$ cat config.mk
export PLATFORM = ihp-sg13g2
export DESIGN_NAME = branch_predictor
export DESIGN_NICKNAME = d
export VERILOG_FILES = /design/src/rtl/branch_predictor_pkg.sv /design/src/rtl/branch_predictor_sat_counter_table.sv /design/src/rtl/branch_predictor.sv
export SDC_FILE = /design/constraint.sdc
export NUM_CORES = 1
export LEC_CHECK = 0
export BUFFER_PORTS_ARGS = -buffer_cell sg13g2_buf_1
export CAP_MARGIN = 20
export CORE_ASPECT_RATIO = 1.1
export CORE_MARGIN = 20
export CORE_UTILIZATION = 55
export CTS_CLUSTER_DIAMETER = 60
export DETAILED_ROUTE_END_ITERATION = 8
export GPL_ROUTABILITY_DRIVEN = 0
export HOLD_SLACK_MARGIN = 0.15
export PLACE_DENSITY_LB_ADDON = 0.2
export SLEW_MARGIN = 20
export SYNTH_ARGS = -nofsm -noshare
export SYNTH_HDL_FRONTEND = slang
export SYNTH_SLANG_ARGS = --single-unit
$ cat constraint.sdc
create_clock -name clk -period 3.7 [get_ports clk]
set_input_delay 0.74 -clock clk [delete_from_list [all_inputs] [get_ports clk]]
set_output_delay 0.74 -clock clk [all_outputs]
set_load 0.01 [all_outputs]
$ cat src/rtl/branch_predictor_pkg.sv
// Shared RV32I pipeline types, extended with the branch predictor's counter
// type and the IF->ID prediction record.
package rv32i_types;

    typedef logic [1:0] sat2_t;

    localparam sat2_t SAT2_RESET     = 2'b01;
    localparam sat2_t SAT2_TAKEN_MIN = 2'd2;

    // Default predictor geometry; the IF->ID record is sized from these.
    localparam int BP_BHT_IDX_BITS     = 5;
    localparam int BP_LHIST_BITS       = 6;
    localparam int BP_GHR_BITS         = 6;
    localparam int BP_CHOOSER_IDX_BITS = 6;

    typedef struct packed {
        logic                           valid;
        logic [BP_BHT_IDX_BITS-1:0]     bht_idx;
        logic [BP_LHIST_BITS-1:0]       lidx;
        logic [BP_GHR_BITS-1:0]         gidx;
        logic [BP_CHOOSER_IDX_BITS-1:0] cidx;
        logic                           local_pr;
        logic                           global_pr;
        logic                           final_pr;
    } bp_id_entry_t;

    function automatic logic sat2_taken(input sat2_t cnt);
        return cnt >= SAT2_TAKEN_MIN;
    endfunction

endpackage

$ cat src/rtl/branch_predictor_sat_counter_table.sv
// Table of 2-bit saturating counters: one combinational read port and one
// indexed increment/decrement port.
module sat_counter_table
    import rv32i_types::*;
#(
    parameter int    DEPTH     = 64,
    parameter sat2_t RESET_VAL = SAT2_RESET,
    localparam int   IDX_BITS  = $clog2(DEPTH)
) (
    input  logic                clk,
    input  logic                rst_n,
    input  logic [IDX_BITS-1:0] rd_idx,
    output sat2_t               rd_val,
    input  logic [IDX_BITS-1:0] wr_idx,
    input  logic                inc,
    input  logic                dec
);

    sat2_t cnt_q [DEPTH];
    sat2_t cnt_d [DEPTH];

    assign rd_val = cnt_q[rd_idx];

    // Simultaneous inc and dec cancel out and leave the entry unchanged.
    always_comb begin
        cnt_d = cnt_q;
        if (inc && !dec && cnt_q[wr_idx] != 2'd3) begin
            cnt_d[wr_idx] = cnt_q[wr_idx] + 2'd1;
        end else if (dec && !inc && cnt_q[wr_idx] != 2'd0) begin
            cnt_d[wr_idx] = cnt_q[wr_idx] - 2'd1;
        end
    end

    always_ff @(posedge clk or negedge rst_n) begin
        if (!rst_n) begin
            for (int i = 0; i < DEPTH; i++) begin
                cnt_q[i] <= RESET_VAL;
            end
        end else begin
            cnt_q <= cnt_d;
        end
    end

endmodule

$ cat src/rtl/branch_predictor.sv
// Tournament (local/gshare) direction predictor for IF, with an internal
// IF->ID record so ID-stage resolution trains exactly the entries it used.
module branch_predictor
    import rv32i_types::*;
#(
    parameter int BHT_IDX_BITS     = BP_BHT_IDX_BITS,
    parameter int LHIST_BITS       = BP_LHIST_BITS,
    parameter int GHR_BITS         = BP_GHR_BITS,
    parameter int CHOOSER_IDX_BITS = BP_CHOOSER_IDX_BITS
) (
    input  logic        clk,
    input  logic        rst_n,
    input  logic [31:0] if_pc,
    input  logic        if_id_reg_load,
    input  logic        if_id_reg_flush,
    input  logic        id_ex_in_br_en,
    input  logic        ghr_load,
    input  logic        bht_load,
    input  logic        increment_pht,
    input  logic        decrement_pht,
    input  logic        increment_tournament_pht,
    input  logic        decrement_tournament_pht,
    output logic        if_br_pr,
    output logic        id_local_pr,
    output logic        id_global_pr,
    output logic        id_br_pr
);

    localparam int BHT_DEPTH = 2 ** BHT_IDX_BITS;
    localparam int PC_HI_A   = (BHT_IDX_BITS > GHR_BITS) ? BHT_IDX_BITS : GHR_BITS;
    localparam int PC_HI     = ((PC_HI_A > CHOOSER_IDX_BITS) ? PC_HI_A : CHOOSER_IDX_BITS) + 1;

    logic [LHIST_BITS-1:0]       bht_q [BHT_DEPTH];
    logic [LHIST_BITS-1:0]       bht_d [BHT_DEPTH];
    logic [GHR_BITS-1:0]         ghr_q, ghr_d;
    bp_id_entry_t                id_q, id_d;

    logic [BHT_IDX_BITS-1:0]     bht_rd;
    logic [LHIST_BITS-1:0]       lidx;
    logic [GHR_BITS-1:0]         gidx;
    logic [CHOOSER_IDX_BITS-1:0] cidx;
    sat2_t                       lpht_rd, gpht_rd, chooser_rd;
    logic                        local_pr, global_pr;
    logic                        pht_inc, pht_dec, tour_inc, tour_dec;
    logic                        unused_pc;

    assign unused_pc = ^{if_pc[31:PC_HI+1], if_pc[1:0]};

    assign bht_rd    = if_pc[BHT_IDX_BITS+1:2];
    assign lidx      = bht_q[bht_rd];
    assign gidx      = ghr_q ^ if_pc[GHR_BITS+1:2];
    assign cidx      = if_pc[CHOOSER_IDX_BITS+1:2];
    assign local_pr  = sat2_taken(lpht_rd);
    assign global_pr = sat2_taken(gpht_rd);
    assign if_br_pr  = sat2_taken(chooser_rd) ? global_pr : local_pr;

    // Training strobes only count when ID holds a real prediction record.
    assign pht_inc  = increment_pht & id_q.valid;
    assign pht_dec  = decrement_pht & id_q.valid;
    assign tour_inc = increment_tournament_pht & id_q.valid;
    assign tour_dec = decrement_tournament_pht & id_q.valid;

    sat_counter_table #(.DEPTH(2 ** LHIST_BITS), .RESET_VAL(SAT2_RESET)) u_lpht (
        .clk    (clk),
        .rst_n  (rst_n),
        .rd_idx (lidx),
        .rd_val (lpht_rd),
        .wr_idx (id_q.lidx),
        .inc    (pht_inc),
        .dec    (pht_dec)
    );

    sat_counter_table #(.DEPTH(2 ** GHR_BITS), .RESET_VAL(SAT2_RESET)) u_gpht (
        .clk    (clk),
        .rst_n  (rst_n),
        .rd_idx (gidx),
        .rd_val (gpht_rd),
        .wr_idx (id_q.gidx),
        .inc    (pht_inc),
        .dec    (pht_dec)
    );

    sat_counter_table #(.DEPTH(2 ** CHOOSER_IDX_BITS), .RESET_VAL(SAT2_RESET)) u_chooser (
        .clk    (clk),
        .rst_n  (rst_n),
        .rd_idx (cidx),
        .rd_val (chooser_rd),
        .wr_idx (id_q.cidx),
        .inc    (tour_inc),
        .dec    (tour_dec)
    );

    // Histories advance only on resolved outcomes; lookups see pre-shift values.
    always_comb begin
        bht_d = bht_q;
        ghr_d = ghr_q;
        if (id_q.valid && bht_load) begin
            bht_d[id_q.bht_idx] = {bht_q[id_q.bht_idx][LHIST_BITS-2:0], id_ex_in_br_en};
        end
        if (id_q.valid && ghr_load) begin
            ghr_d = {ghr_q[GHR_BITS-2:0], id_ex_in_br_en};
        end
    end

    always_comb begin
        id_d = id_q;
        if (if_id_reg_flush) begin
            id_d = '0;
        end else if (if_id_reg_load) begin
            id_d.valid     = 1'b1;
            id_d.bht_idx   = bht_rd;
            id_d.lidx      = lidx;
            id_d.gidx      = gidx;
            id_d.cidx      = cidx;
            id_d.local_pr  = local_pr;
            id_d.global_pr = global_pr;
            id_d.final_pr  = if_br_pr;
        end
    end

    always_ff @(posedge clk or negedge rst_n) begin
        if (!rst_n) begin
            for (int i = 0; i < BHT_DEPTH; i++) begin
                bht_q[i] <= '0;
            end
            ghr_q <= '0;
            id_q  <= '0;
        end else begin
            bht_q <= bht_d;
            ghr_q <= ghr_d;
            id_q  <= id_d;
        end
    end

    assign id_local_pr  = id_q.valid & id_q.local_pr;
    assign id_global_pr = id_q.valid & id_q.global_pr;
    assign id_br_pr     = id_q.valid & id_q.final_pr;

endmodule
$ cat ihp-sg13g2_excerpts/config.mk
# Some lines of ihp-sg13g2/config.mk
# The design's config.mk overrides what is set with ?=.
export DONT_USE_CELLS += \
sg13g2_lgcp_1 \
sg13g2_sighold \
sg13g2_slgcp_1 \
sg13g2_dfrbp_2
export IO_PLACER_V ?= Metal2
export IO_PLACER_H ?= Metal3
export CORE_MARGIN ?= 17.5
export PLACE_DENSITY ?= 0.65
export MIN_ROUTING_LAYER    ?= Metal2
export MAX_ROUTING_LAYER    ?= Metal5
$ cat ihp-sg13g2_excerpts/tech.lef
# Some lines of ihp-sg13g2/lef/sg13g2_tech.lef
LAYER Metal2
  TYPE ROUTING ;
  DIRECTION VERTICAL ;
  PITCH 0.48 ;
  WIDTH 0.20 ;
END Metal2
LAYER Metal3
  TYPE ROUTING ;
  DIRECTION HORIZONTAL ;
  PITCH 0.42 ;
  WIDTH 0.20 ;
END Metal3
LAYER Metal4
  TYPE ROUTING ;
  DIRECTION VERTICAL ;
  PITCH 0.48 ;
  WIDTH 0.20 ;
END Metal4
LAYER Metal5
  TYPE ROUTING ;
  DIRECTION HORIZONTAL ;
  PITCH 0.42 ;
  WIDTH 0.20 ;
END Metal5
# Some lines of ihp-sg13g2/lef/sg13g2_stdcell.lef
SITE CoreSite
  CLASS CORE ;
  SIZE 0.48 BY 3.78 ;
END CoreSite
$ cat ihp-sg13g2_excerpts/setRC.tcl
# Some lines of ihp-sg13g2/setRC.tcl
# Resistance in kohm and capacitance in pF, per um of wire. Final timing uses extracted values instead.
set_layer_rc -layer Metal2 -resistance 2.53519E-03 -capacitance 1.69121E-04
set_layer_rc -layer Metal3 -resistance 1.54329E-03 -capacitance 1.82832E-04
set_layer_rc -layer Metal4 -resistance 6.31424E-04 -capacitance 1.66454E-04
set_layer_rc -layer Metal5 -resistance 6.84051E-04 -capacitance 8.57431E-05
set_wire_rc -signal -resistance 2.07259E-03 -capacitance 1.73072E-04
set_wire_rc -clock -resistance 2.48603E-03 -capacitance 1.44812E-04
$ cat ihp-sg13g2_excerpts/cells.lib
/* Excerpt of the cell library that the flow read, with its values unchanged. Cells: for some kinds
   of gate, the type with the most total area after synthesis of run 1. It also covers part of the
   worst setup path after layout of run 1. Delay tables are given for some arcs of that path. Of an
   arc's conditions, only those that set its delay on the path are kept. Everything else is left
   out. */
/* ihp-sg13g2/lib/sg13g2_stdcell_typ_1p20V_25C.lib */
library (sg13g2_stdcell_typ_1p20V_25C) {
  delay_model : table_lookup;
  capacitive_load_unit (1,pf);
  leakage_power_unit : "1pW";
  time_unit : "1ns";
  voltage_unit : "1V";
  nom_temperature : 25;
  nom_voltage : 1.2;
  operating_conditions (sg13g2_stdcell_typ_1p20V_25C) {
    process : 1;
    temperature : 25;
    voltage : 1.2;
  }
  lu_table_template (TIMING_DELAY_7x7ds1) {
    variable_1 : input_net_transition;
    variable_2 : total_output_net_capacitance;
  }
  cell (sg13g2_a21oi_1) {
    area : 9.072;
    cell_leakage_power : 114.477;
    pin (Y) {
      direction : "output";
      function : "!((A1*A2)+B1)";
    }
    pin (A1) {
      direction : "input";
      capacitance : 0.00301392;
    }
    pin (A2) {
      direction : "input";
      capacitance : 0.00304949;
    }
    pin (B1) {
      direction : "input";
      capacitance : 0.00287829;
    }
  }
  cell (sg13g2_a221oi_1) {
    area : 14.5152;
    pin (Y) {
      direction : "output";
      function : "!((A1*A2)+(B1*B2)+C1)";
      timing () {
        related_pin : "A2";
        timing_sense : negative_unate;
        timing_type : combinational;
        when : "(A1 * !B1 * !B2 * !C1)";
        cell_fall (TIMING_DELAY_7x7ds1) {
          index_1 ("0.0186, 0.0966, 0.174, 0.3294, 0.6408, 1.263, 2.5074");
          index_2 ("0.001, 0.0234, 0.039, 0.0648, 0.108, 0.18, 0.3");
          values ( \
            "0.0552026, 0.155315, 0.220844, 0.327872, 0.505909, 0.801355, 1.29329", \
            "0.0883934, 0.192661, 0.25844, 0.365528, 0.543579, 0.839288, 1.33081", \
            "0.112074, 0.226075, 0.293782, 0.401708, 0.579876, 0.87565, 1.36818", \
            "0.147756, 0.282244, 0.356759, 0.470356, 0.651347, 0.947513, 1.43954", \
            "0.198737, 0.371859, 0.460826, 0.589753, 0.785599, 1.09101, 1.58485", \
            "0.266986, 0.505638, 0.619567, 0.780686, 1.01003, 1.34929, 1.86871", \
            "0.356952, 0.690319, 0.850505, 1.06355, 1.35743, 1.76887, 2.35952" \
          );
        }
      }
    }
    pin (A1) {
      direction : "input";
      capacitance : 0.00296655;
    }
    pin (A2) {
      direction : "input";
      capacitance : 0.00300247;
    }
    pin (B1) {
      direction : "input";
      capacitance : 0.00292453;
    }
    pin (B2) {
      direction : "input";
      capacitance : 0.00302059;
    }
    pin (C1) {
      direction : "input";
      capacitance : 0.0028559;
    }
  }
  cell (sg13g2_buf_8) {
    area : 23.5872;
    pin (X) {
      direction : "output";
      function : "A";
      timing () {
        related_pin : "A";
        timing_sense : positive_unate;
        timing_type : combinational;
        cell_rise (TIMING_DELAY_7x7ds1) {
          index_1 ("0.0186, 0.0966, 0.174, 0.3294, 0.6408, 1.263, 2.5074");
          index_2 ("0.001, 0.1872, 0.312, 0.5184, 0.864, 1.44, 2.4");
          values ( \
            "0.0558704, 0.128711, 0.172578, 0.244419, 0.365035, 0.565099, 0.898737", \
            "0.0936785, 0.167695, 0.211413, 0.283443, 0.403843, 0.604508, 0.938082", \
            "0.118276, 0.194256, 0.23788, 0.309986, 0.430223, 0.630608, 0.964049", \
            "0.153844, 0.234287, 0.277558, 0.348997, 0.468887, 0.668695, 1.00243", \
            "0.202884, 0.292883, 0.335451, 0.406911, 0.526009, 0.725633, 1.05896", \
            "0.269509, 0.377137, 0.419155, 0.489546, 0.608051, 0.806617, 1.13888", \
            "0.359444, 0.487487, 0.536873, 0.606497, 0.725066, 0.923544, 1.25452" \
          );
        }
      }
    }
    pin (A) {
      direction : "input";
      capacitance : 0.00856578;
    }
  }
  cell (sg13g2_dfrbpq_1) {
    area : 48.9888;
    cell_leakage_power : 510.516;
    pin (Q) {
      direction : "output";
      function : "IQ";
    }
    pin (CLK) {
      direction : "input";
      capacitance : 0.00276968;
    }
    pin (D) {
      direction : "input";
      capacitance : 0.00141962;
    }
    pin (RESET_B) {
      direction : "input";
      capacitance : 0.00508666;
    }
    ff (IQ,IQN) {
      clear : "RESET_B'";
      clocked_on : "CLK";
      next_state : "D";
    }
  }
  cell (sg13g2_mux2_1) {
    area : 18.144;
    cell_leakage_power : 246.339;
    pin (X) {
      direction : "output";
      function : "(!S*A0)+(S*A1)";
    }
    pin (A0) {
      direction : "input";
      capacitance : 0.00278055;
    }
    pin (A1) {
      direction : "input";
      capacitance : 0.00288461;
    }
    pin (S) {
      direction : "input";
      capacitance : 0.00505031;
    }
  }
  cell (sg13g2_nor2_1) {
    area : 7.2576;
    cell_leakage_power : 82.9235;
    pin (Y) {
      direction : "output";
      function : "!(A+B)";
    }
    pin (A) {
      direction : "input";
      capacitance : 0.00304068;
    }
    pin (B) {
      direction : "input";
      capacitance : 0.00291906;
    }
  }
  cell (sg13g2_o21ai_1) {
    area : 9.072;
    pin (Y) {
      direction : "output";
      function : "!((A1+A2)*B1)";
      timing () {
        related_pin : "A1";
        timing_sense : negative_unate;
        timing_type : combinational;
        cell_rise (TIMING_DELAY_7x7ds1) {
          index_1 ("0.0186, 0.0966, 0.174, 0.3294, 0.6408, 1.263, 2.5074");
          index_2 ("0.001, 0.0234, 0.039, 0.0648, 0.108, 0.18, 0.3");
          values ( \
            "0.0668415, 0.223627, 0.330984, 0.508018, 0.804765, 1.29807, 2.12143", \
            "0.0953483, 0.256032, 0.363672, 0.540956, 0.837477, 1.33134, 2.15476", \
            "0.113884, 0.283765, 0.391799, 0.569293, 0.86581, 1.36012, 2.18272", \
            "0.14018, 0.334521, 0.447091, 0.626565, 0.923634, 1.41808, 2.24234", \
            "0.177062, 0.419033, 0.545726, 0.737104, 1.04045, 1.5361, 2.35958", \
            "0.230108, 0.545586, 0.69841, 0.92049, 1.25197, 1.76604, 2.59242", \
            "0.311662, 0.729801, 0.929623, 1.20332, 1.59581, 2.17108, 3.04503" \
          );
        }
      }
    }
    pin (A1) {
      direction : "input";
      capacitance : 0.00337155;
    }
    pin (A2) {
      direction : "input";
      capacitance : 0.0033406;
    }
    pin (B1) {
      direction : "input";
      capacitance : 0.00320963;
    }
  }
}
Use of the excerpt's cells after synthesis of run 1
instances and area
  cell                           number  area (um^2)
  dfrbpq_1                       604     29589.2
  mux2_1                         532     9652.6
  nor2_1                         294     2133.7
  a21oi_1                        198     1796.3
  buf_8                          30      707.6
  o21ai_1                        62      562.5
  a221oi_1                       22      319.3
  types not in the excerpt (32)  1054    15601.8
  total                          2796    60363.0

Cell delays on the worst setup path of the routed design of run 1
Extracted parasitics: loads include the wires, and delays are computed at the effective capacitance, not at the whole load.

start of the path
  path type = in2out
  arrival at the input port = 0.7400 ns

arcs
  cell      timing arc  transitions   input wire delay (ns)  slew at the input (ns)  output load (pF)  cell delay (ns)
  buf_2     A to X      rise to rise  0.0001                 0.0002                  0.0102            0.0612
  buf_8     A to X      rise to rise  0.0001                 0.0310                  0.1049            0.0983
  buf_2     A to X      rise to rise  0.0038                 0.0652                  0.0324            0.1268
  mux2_1    S to X      rise to fall  0.0002                 0.0757                  0.0067            0.1798
  o21ai_1   A2 to Y     fall to rise  0.0001                 0.0447                  0.0032            0.0843
  or4_1     D to X      rise to rise  0.0000                 0.0712                  0.0207            0.1410
  nand4_1   D to Y      rise to fall  0.0006                 0.0942                  0.0171            0.2382
  buf_8     A to X      fall to fall  0.0004                 0.2222                  0.0229            0.1442
  mux4_1    S0 to X     fall to rise  0.0006                 0.0324                  0.0099            0.2144
  a221oi_1  A2 to Y     rise to fall  0.0002                 0.0599                  0.0068            0.0990
  a21o_1    B1 to X     fall to fall  0.0001                 0.0869                  0.0088            0.1411
  a22oi_1   A1 to Y     fall to rise  0.0001                 0.0436                  0.0169            0.1576
  buf_4     A to X      rise to rise  0.0004                 0.1736                  0.0154            0.1542
  nand2_2   B to Y      rise to fall  0.0003                 0.0392                  0.0079            0.0554
  o21ai_1   A1 to Y     fall to rise  0.0000                 0.0678                  0.0076            0.1321
  buf_2     A to X      rise to rise  0.0001                 0.1222                  0.0145            0.1226

end of the path
  arrival = 2.8976 ns
  required time = 2.9600 ns
  slack = 0.0624 ns

==> impl_metrics.toml, run 1 <==
[clock_network]
cts_tree = "done"
holdBufCountCts = 0
cts_buffer_depth = 3
htree_levels = 4
cts.clk_slew.worst_paths_ns = 0.02
cts_sinks = 604
clock-root-buffer = "buf_16"
cts_buffers = 101
clock_latency_ns = 0.35

[floorplan]
core.rowCount = 91
die_x_um = 356
dieArea_um2 = 138000
well_tap_count = 0
placeableCoreArea_um2 = 108000
initial_core_util_pct = 55.6
ios = 47
fp.dieH_um = 387

[sta]
fin_setup_tns_ns = 0
worst_pin_slew_ns = 0.775
fin_skew_ns = 0.0102
timing.hold.ws_ns = 0.291
drv_slew = 0
report.final.setup_viol = 0
min_period_ns = 3.64
max_freq_mhz = 275
relSlewSlack_pct = 69.1
drv_fanout = 1
hold_viol_final = 0
timing.final.crit_share_pct = 98.3

[grt]
antenna_found_initial = 1
grt_pass1_wl_um = 185000
grt_max_degree = 17
grt-ovfl-total = 0
grt_usage_pct = 11.4
grt_pass1_vias = 24300

[critical_path]
critPathLaunchType = "input pin"
worstPathArrival_ns = 2.90
r2r_setup_slack_ns = 0.61
crit_type = "in -> out"
crit_fanout = 8
critPathLaunch = "if_pc[4]"
reg2reg_to = "u_chooser.cnt_q[25]"
worstPathRequired_ns = 2.96
endpoint_kind = "primary output"
rr_startpoint = "id_q[21]"
reg2reg_depth = 13

[drt]
dr_wl_metal3_um = 54100
wl_per_cell_um = 39.8
antenna_left = 0
firstDrtPassIters = 4
drc_errors = 0
wl_metal2_um = 63700
vias_per_cell = 7.62
num_vias = 23600
route.metal4.wl_um = 5580
drtIter0Drc = 1437
wl_um = 123000

[hold_path]
worstHoldPathCells = 2
hold_start = "id_q[2]"
hold_class = "reg -> reg"
hold_path_end = "id_q[2]"

[power_and_ir_drop]
leakagePower_nw = 3100
p_per_area_nw_per_um2 = 296
worst_ir_drop_vdd_v = 0.00442
p_total_mw = 19.8

[placement]
post-dp-hpwl_um = 92700
port-buffer-count = 20
place_area_um2 = 60800

[job]
drv_cap = 0

[cells_and_area]
layout.nets = 3104
drive_gt1_share_pct = 9.35
n_antenna_cell = 0
syn_to_final_growth_pct = 10.4
design_area_um2 = 66700

[synth]
ys_warn_count = 1
synth-seq-area-share_pct = 49.0
synthFlopType = "dfrbpq_1"
synth_cells = 2796
syn_nets = 2839
syn_area_per_cell_um2 = 21.6
synth_area_um2 = 60400
ys_ff_latch = 604
synth.distinct_cells = 39

[status]
status = "finished, violations left"
violations = "max-fanout violations"
[how the worst max path moves through the flow]
| stage | slack, ns | depth (start not counted) | to |
|---|---|---|---|
| after detailed placement | -0.11 | 16 | if_br_pr |
| after global placement | -0.16 | 16 | if_br_pr |
| after global routing | -0.03 | 15 | if_br_pr |
| after floorplan | 0.54 | 12 | if_br_pr |
| final | 0.06 | 16 | if_br_pr |
| after CTS | 0.01 | 16 | if_br_pr |
[layout by cell type (no fill, tap or decap), types with 5 or more instances in the layout]
cell type / instances
a22oi_1: 55
nor4_1: 14
mux2_1: 532
dfrbpq_1: 604
o21ai_1: 62
inv_1: 30
nor2_2: 6
xor2_1: 5
nor2b_1: 33
nand2_1: 111
and2_1: 43
a221oi_1: 22
or3_2: 10
mux4_1: 178
buf_2: 41
inv_2: 14
nor4_2: 51
buf_4: 14
nand3_1: 31
buf_8: 23
nand4_1: 12
nand2b_1: 43
nand3b_1: 5
or3_1: 17
nor3_1: 61
or2_1: 20
buf_1: 405
nor2_1: 290
or4_1: 8
xnor2_1: 5
a21o_1: 8
a21oi_1: 198
and4_1: 16
buf_16: 118
[layer usage]
| metal | up-vias | part of all wire, % | track usage [%] |
|---|---|---|---|
| Metal1 | 11400 | - | - |
| Metal2 | 11500 | 52 | 28.5 |
| Metal3 | 742 | 44 | 18.0 |
| Metal4 | 8 | 4.5 | 0.325 |
| Metal5 | - | 0.053 | 0 |
[cell type report]
| cell class | count | area [µm²] |
|---|---|---|
| multi-input combinational | 1849 | 27400 |
| clock buffer | 123 | 5430 |
| clock inverter | 19 | 125 |
| sequential | 604 | 29600 |
| inverter | 27 | 161 |
| timing repair buffer | 478 | 3980 |
| fill | 5068 | 41800 |
[flip-flops by register name (all words and copies together) (netlist names)]
signal and cells:
ghr_q 6, u_gpht.cnt_q 128, id_q 22, bht_q 192, u_chooser.cnt_q 128, u_lpht.cnt_q 128
[where the power goes]
group	internal (mW)	switching (mW)
combinational	1.33	1.64
clock	4.70	2.14
sequential	9.65	0.293
total	15.7	4.08
[repair_timing]
item	CTS	global route
endpoints found under the setup margin	1	1
resized for setup	3	33
pin swaps	1	11
setup buffers	0	12
[cells in the mapped netlist, drive strengths merged (44+ instances only)]
library cell / count / area share (%)
nand2: 113 / 1.4
dfrbpq: 604 / 49
buf: 316 / 5.5
mux4: 178 / 11
mux2: 532 / 16
nor2: 296 / 3.6
nand2b: 45 / 0.68
nor4: 65 / 2.1
nor3: 63 / 0.97
a21oi: 198 / 3.0
and2: 44 / 0.66
a22oi: 55 / 0.99
o21ai: 62 / 0.93
[worst max-delay path: stages]
cell and delay [ns]:
buf_2 0.06, buf_8 0.10, buf_2 0.13, mux2_1 0.18
o21ai_1 0.08, or4_1 0.14, nand4_1 0.24, buf_8 0.14
mux4_1 0.21, a221oi_1 0.10, a21o_1 0.14, a22oi_1 0.16
buf_4 0.15, nand2_2 0.06, o21ai_1 0.13, buf_2 0.12
[kinds of logic after synthesis]
| logic type | synth area share [%] |
|---|---|
| simple gates | 12.2 |
| compound gates | 5.62 |
| flops | 49.0 |
| mux | 27.2 |
| xor+xnor | 0.240 |
| buf+inv | 5.72 |
[metrics by stage]
step / util (%) / worst slack [ns] / cells
global route: 61.4 / -0.0302 / 3100
floorplan: - / 0.541 / 2796
global placement: 56.0 / -0.161 / 2946
finish: 61.4 / 0.0624 / 3100
detailed placement: 56.0 / -0.107 / 2946
CTS: 61.2 / 0.00977 / 3088
(Power assumes the default switching activity.)
==> inputs of run 2 (changes only) <==
Settings changed: ABC_AREA set to 1, CORE_MARGIN 20 to unset.
==> impl_metrics.toml, run 2 <==
[critical_path]
crit_slowest_cell = "nand3_1"
endpoint_kind = "primary output"
crit_chain = "buf_1, buf_8, inv_4, buf_8, buf_4, nand3_1, nand3_1, nand3_1, nand3_1, buf_4, buf_1, buf_1, buf_8, buf_8, nand3b_1, nand3_1, nand3_1, nand3_1, nand3_1, nand3_1, nand3_1, and2_2, buf_2"
cp_common_cell = "nand3_1"
critPathLaunchType = "input pin"
slowest_delay_ns = 0.15
worstPathRequired_ns = 2.96
worstPathArrival_ns = 2.78
crit_type = "in -> out"
r2r_setup_slack_ns = 0.43
crit_fanout = 8

[sta]
fin_skew_ns = 0.0149
max_freq_mhz = 284
hold_viol_final = 0
drv_fanout = 1
min_period_ns = 3.52
timing.final.crit_share_pct = 95.1
timing.hold.ws_ns = 0.287
relSlewSlack_pct = 73.5
worst_pin_slew_ns = 0.665
drv_slew = 0
rsz0062_at_grt = "false"
report.final.setup_viol = 0

[placement]
post-dp-hpwl_um = 105000
port-buffer-count = 20

[clock_network]
holdBufCountCts = 0
cts_buffers = 100
cts.clk_slew.worst_paths_ns = 0.02
clock-root-buffer = "buf_16"
cts_tree = "done"
cts_buffer_depth = 3
clock_latency_ns = 0.35
htree_levels = 4
cts_sinks = 604

[grt]
grt-ovfl-total = 0
grt_pass1_wl_um = 210000
grt_usage_pct = 13.1
grt_pass1_vias = 29000
antenna_found_initial = 0
grt_max_degree = 17

[synth]
synthFlopType = "dfrbpq_1"
synth-compound-area-share_pct = 17.0
muxShareOfSynthArea_pct = 1.91
yosysMostFrequentCell = "nand2_1"
synth_cells = 4085
yosys.area_share.simple_pct = 21.4
synth_comb_area_leader = "simple AND/OR/NAND/NOR gates"
ys_warn_count = 1
synth_top_area_cell = "dfrbpq_1"
synth-seq-area-share_pct = 47.9
syn_nets = 4128
synth.top_cell.area_share_pct = 47.9
synth_xor_area_share_pct = 0.118
syn_area_per_cell_um2 = 15.1
ys_ff_latch = 604
synthTopCellsByArea = "dfrbpq_1 (48%), o21ai_1 (8.5%), nand2_1 (7.4%)"
synth.distinct_cells = 35
synthTopCellsByCount = "nand2_1 (630), dfrbpq_1 (604), o21ai_1 (576)"
synth_area_um2 = 61700

[drt]
wl_per_cell_um = 31.9
num_vias = 30200
firstDrtPassIters = 7
drc_errors = 0
antenna_left = 0
wl_um = 140000
drtIter0Drc = 2403
vias_per_cell = 6.89

[floorplan]
ios = 47
well_tap_count = 0
dieArea_um2 = 137000
die_x_um = 354
initial_core_util_pct = 55.7
placeableCoreArea_um2 = 111000
fp.dieH_um = 386
core.rowCount = 92

[power_and_ir_drop]
p_per_area_nw_per_um2 = 286
worst_ir_drop_vdd_v = 0.0107
leakagePower_nw = 3140

[cells_and_area]
layout.nets = 4398
regMostFlops = "bht_q"
final_cell_mix = "nand2_1 (626), dfrbpq_1 (604), o21ai_1 (576), buf_1 (466), nand3_1 (329)"
n_antenna_cell = 0
largest_reg_flops = 192
fin_util_pct = 60.4
syn_to_final_growth_pct = 8.47
fill_cells = 5806
final_common_cell = "nand2_1"
drive_gt1_share_pct = 9.04

[status]
violations = "max-fanout violations"
status = "finished, violations left"

[hold_path]
hold_class = "reg -> reg"

[job]
drv_cap = 0
## run 2: cell types whose count changed after synthesis, moves of 49 or more
cell / delta
inv_1: +275
nand2_2: +56
nand3_1: +298
buf_1: -49
o21ai_1: +514
mux4_1: -178
a22oi_1: +146
mux2_1: -467
a21oi_1: +65
nand2_1: +517
buf_2: +58
## run 2: metal layers
metal	routed length, µm	up-vias	share of wire [%]	track usage (%)
Metal3	65200	1330	47	22.1
Metal5	208	-	0.15	0
Metal4	9450	36	6.7	0.473
Metal1	-	14800	-	-
Metal2	65200	14100	47	30.8
## run 2: worst max-delay path, delay by kind of cell
family	cells	cell delay (ns)
buffers and inverters	11	0.94
and+or+nand+nor	12	1.11
## run 2: power by group
part | switching (mW) | internal (mW)
Clock | 2.17 | 4.61
Combinational | 1.76 | 0.821
Sequential | 0.274 | 9.52
Total | 4.20 | 14.9
## run 2: through the flow
| step | area (µm²) | worst slack [ns] | TNS [ns] | power (mW) | std cells |
|---|---|---|---|---|---|
| detailed placement | 61200 | -0.220 | -0.220 | 12.3 | 4246 |
| global route | 67000 | 0.00119 | 0 | 19.7 | 4390 |
| global placement | 61200 | -0.102 | -0.102 | 12.3 | 4245 |
| finish | 67000 | 0.180 | 0 | 19.2 | 4390 |
| CTS | 66700 | 0.00236 | 0 | 19.1 | 4388 |
| floorplan | 61700 | 0.829 | 0 | 11.6 | 4085 |
## run 2: cell families after synthesis
family / after synthesis
AND/OR/NAND/NOR: 1576
flip-flops: 604
multiplexers: 65
XOR/XNOR: 5
buffers and inverters: 743
AO/OA/AOI/OAI: 1092
## run 2: what timing repair did
action / in CTS / in global routing
gates resized for setup: 8 / 50
hold endpoints to repair: 0 / 0
setup buffers: 5 / 3
pin swaps: 4 / 19
setup endpoints to repair: 1 / 1
## run 2: worst paths after layout
kind                                      start                   end  cells after the start
max                                    if_pc[2]              if_br_pr                     23
min                        u_chooser.cnt_q[106]  u_chooser.cnt_q[106]                      2
max reg2reg                             id_q[9]      u_gpht.cnt_q[64]                     15
min reg2reg                u_chooser.cnt_q[106]  u_chooser.cnt_q[106]                      2
max in group asynchronous                 rst_n      u_gpht.cnt_q[66]                      5
min in group asynchronous                 rst_n      u_lpht.cnt_q[10]                      2
## run 2: area by class of cell
cell class | count | area, µm² | area share [%]
repair buffers | 569 | 4850 | 7.25
clock buffers | 119 | 5310 | 7.93
multi-input cells | 2738 | 25000 | 37.3
inverters | 342 | 2080 | 3.11
clock inverters | 18 | 132 | 0.198
flip-flops and latches | 604 | 29600 | 44.2
==> inputs of run 3 (changes only) <==
Settings changed: CORE_UTILIZATION 55 to 40.
==> impl_metrics.toml, run 3 (synthesis gave the netlist of run 2 again) <==
[critical_path]
reg2reg_to = "u_gpht.cnt_q[53]"
crit_type = "in -> out"
critPathLaunch = "if_pc[2]"
r2r_setup_slack_ns = 0.37
critPathLaunchType = "input pin"
rr_startpoint = "id_q[11]"
worstPathRequired_ns = 2.96
crit_fanout = 8
reg2reg_depth = 17
endpoint_kind = "primary output"
crit_end = "if_br_pr"
worstPathArrival_ns = 2.86

[cells_and_area]
regMostFlops = "bht_q"
final_common_cell = "nand2_1"
final_cell_mix = "nand2_1 (628), dfrbpq_1 (604), o21ai_1 (576), buf_1 (474), nand3_1 (329)"
drive_gt1_share_pct = 8.98
layout.nets = 4409
fill_cells = 9282
design_area_um2 = 67100
fin_cells = 4409
largest_reg_flops = 192
n_antenna_cell = 0
syn_to_final_growth_pct = 8.68
fin_util_pct = 43.9

[drt]
vias_per_cell = 6.76
route.metal4.wl_um = 6210
drtIter0Drc = 1897
dr_wl_metal3_um = 70900
drc_errors = 0
antenna_left = 0
num_vias = 29800
wl_um = 149000
firstDrtPassIters = 5
wl_metal2_um = 71800
wl_per_cell_um = 33.8

[sta]
max_freq_mhz = 278
drv_slew = 0
min_period_ns = 3.60
report.final.setup_viol = 0
timing.final.crit_share_pct = 97.2
fin_setup_tns_ns = 0
fin_skew_ns = 0.0407
drv_fanout = 1
worst_pin_slew_ns = 0.749
rsz0062_at_grt = "true"
relSlewSlack_pct = 70.1
hold_viol_final = 0

[placement]
port-buffer-count = 20
place_area_um2 = 61400
dp_cells = 4258
post-dp-hpwl_um = 112000

[clock_network]
cts_sinks = 604
cts_buffers = 103
clock-root-buffer = "buf_16"
cts_tree = "done"
clock_latency_ns = 0.37
htree_levels = 4
cts.clk_slew.worst_paths_ns = 0.02
cts_buffer_depth = 3

[floorplan]
placeableCoreArea_um2 = 153000
fp.dieH_um = 447
ios = 47
well_tap_count = 0
die_x_um = 410
core.rowCount = 108
dieArea_um2 = 183000
initial_core_util_pct = 40.4

[job]
drv_cap = 0

[power_and_ir_drop]
leakagePower_nw = 5700
p_per_area_nw_per_um2 = 287
worst_ir_drop_vdd_v = 0.00596

[grt]
grt_pass1_wl_um = 220000
grt-ovfl-total = 0
grt_pass1_vias = 29500
grt_max_degree = 17
antenna_found_initial = 0
grt_usage_pct = 10.3

[status]
violations = "max-fanout violations"
status = "finished, violations left"

[hold_path]
hold_class = "reg -> reg"
## run 3: cell count changes in the layout (fill, tap and decap cells not counted), moves of 2 or more
cell | previous run | this run
buf_4 | 24 | 15
buf_1 | 466 | 474
inv_1 | 300 | 307
buf_8 | 32 | 38
buf_2 | 51 | 56
inv_4 | 23 | 26
nand2_1 | 626 | 628
nand2_2 | 60 | 58
nor2_1 | 261 | 263
nor2_2 | 37 | 35
## run 3: per-layer routing
metal	GRT usage [%]	vias to the layer above	share of wire, %
Metal1	-	14800	-
Metal5	0	-	0.097
Metal2	23.6	14100	48
Metal3	18.0	845	48
Metal4	0.266	23	4.2
## run 3: power by group
part / internal (mW) / switching (mW) / total [mW]
registers: 9.52 / 0.266 / 9.79
logic: 0.830 / 1.79 / 2.62
clock network: 4.62 / 2.23 / 6.86
total: 15.0 / 4.29 / 19.3
## run 3: worst min path at each step
stage                              from             endpoint  slack (ns)  depth (start not counted)
detailed placement  u_chooser.cnt_q[90]  u_chooser.cnt_q[90]        0.28                          2
floorplan              u_lpht.cnt_q[18]     u_lpht.cnt_q[18]        0.27                          2
global route           u_gpht.cnt_q[62]     u_gpht.cnt_q[62]        0.30                          2
global placement    u_chooser.cnt_q[90]  u_chooser.cnt_q[90]        0.28                          2
CTS                 u_chooser.cnt_q[88]  u_chooser.cnt_q[88]        0.29                          2
finish                 u_gpht.cnt_q[64]     u_gpht.cnt_q[64]        0.29                          2
## run 3: what timing repair did
| action | 4_1_cts | 5_1_grt |
|---|---|---|
| setup buffers | 1 | 3 |
| pin swaps | 2 | 17 |
| hold buffers | 0 | 0 |
| setup endpoints to repair | 1 | 1 |
| gates resized for setup | 2 | 26 |
| endpoints found under the hold margin | 0 | 0 |
## run 3: area by class of cell
cell class,count,area [µm²],area share (%)
Multi-Input combinational cell,2738,25000,37.2
Inverter,342,2090,3.11
Sequential cell,604,29600,44.1
Timing Repair Buffer,577,4920,7.33
Clock buffer,120,5310,7.92
Clock inverter,28,210,0.314
## run 3: worst max-delay path: stages
cell and delay [ns]:
buf_1 0.06, buf_8 0.09, buf_8 0.09, buf_8 0.09
a21oi_1 0.08, o21ai_1 0.06, nand3_1 0.04, nand3_1 0.17
nand3_1 0.15, nand2_2 0.09, buf_8 0.10, inv_2 0.05
buf_4 0.11, nand2b_1 0.06, nand3_1 0.05, nand3_1 0.08
nand3_1 0.06, nand3_1 0.12, nand3_1 0.07, buf_4 0.11
nand3_1 0.13, and2_2 0.16, buf_8 0.09
## run 3: stage by stage
| step | hold slack, ns | power, mW | worst slack (ns) |
|---|---|---|---|
| 6_report | 0.287 | 19.3 | 0.102 |
| 5_1_grt | 0.300 | 19.9 | -0.0686 |
| 4_1_cts | 0.289 | 19.3 | 0.00101 |
| 3_5_place_dp | 0.282 | 12.4 | -0.0245 |
| 3_3_place_gp | 0.278 | 12.4 | -0.0462 |
| 2_1_floorplan | 0.265 | 11.6 | 0.829 |
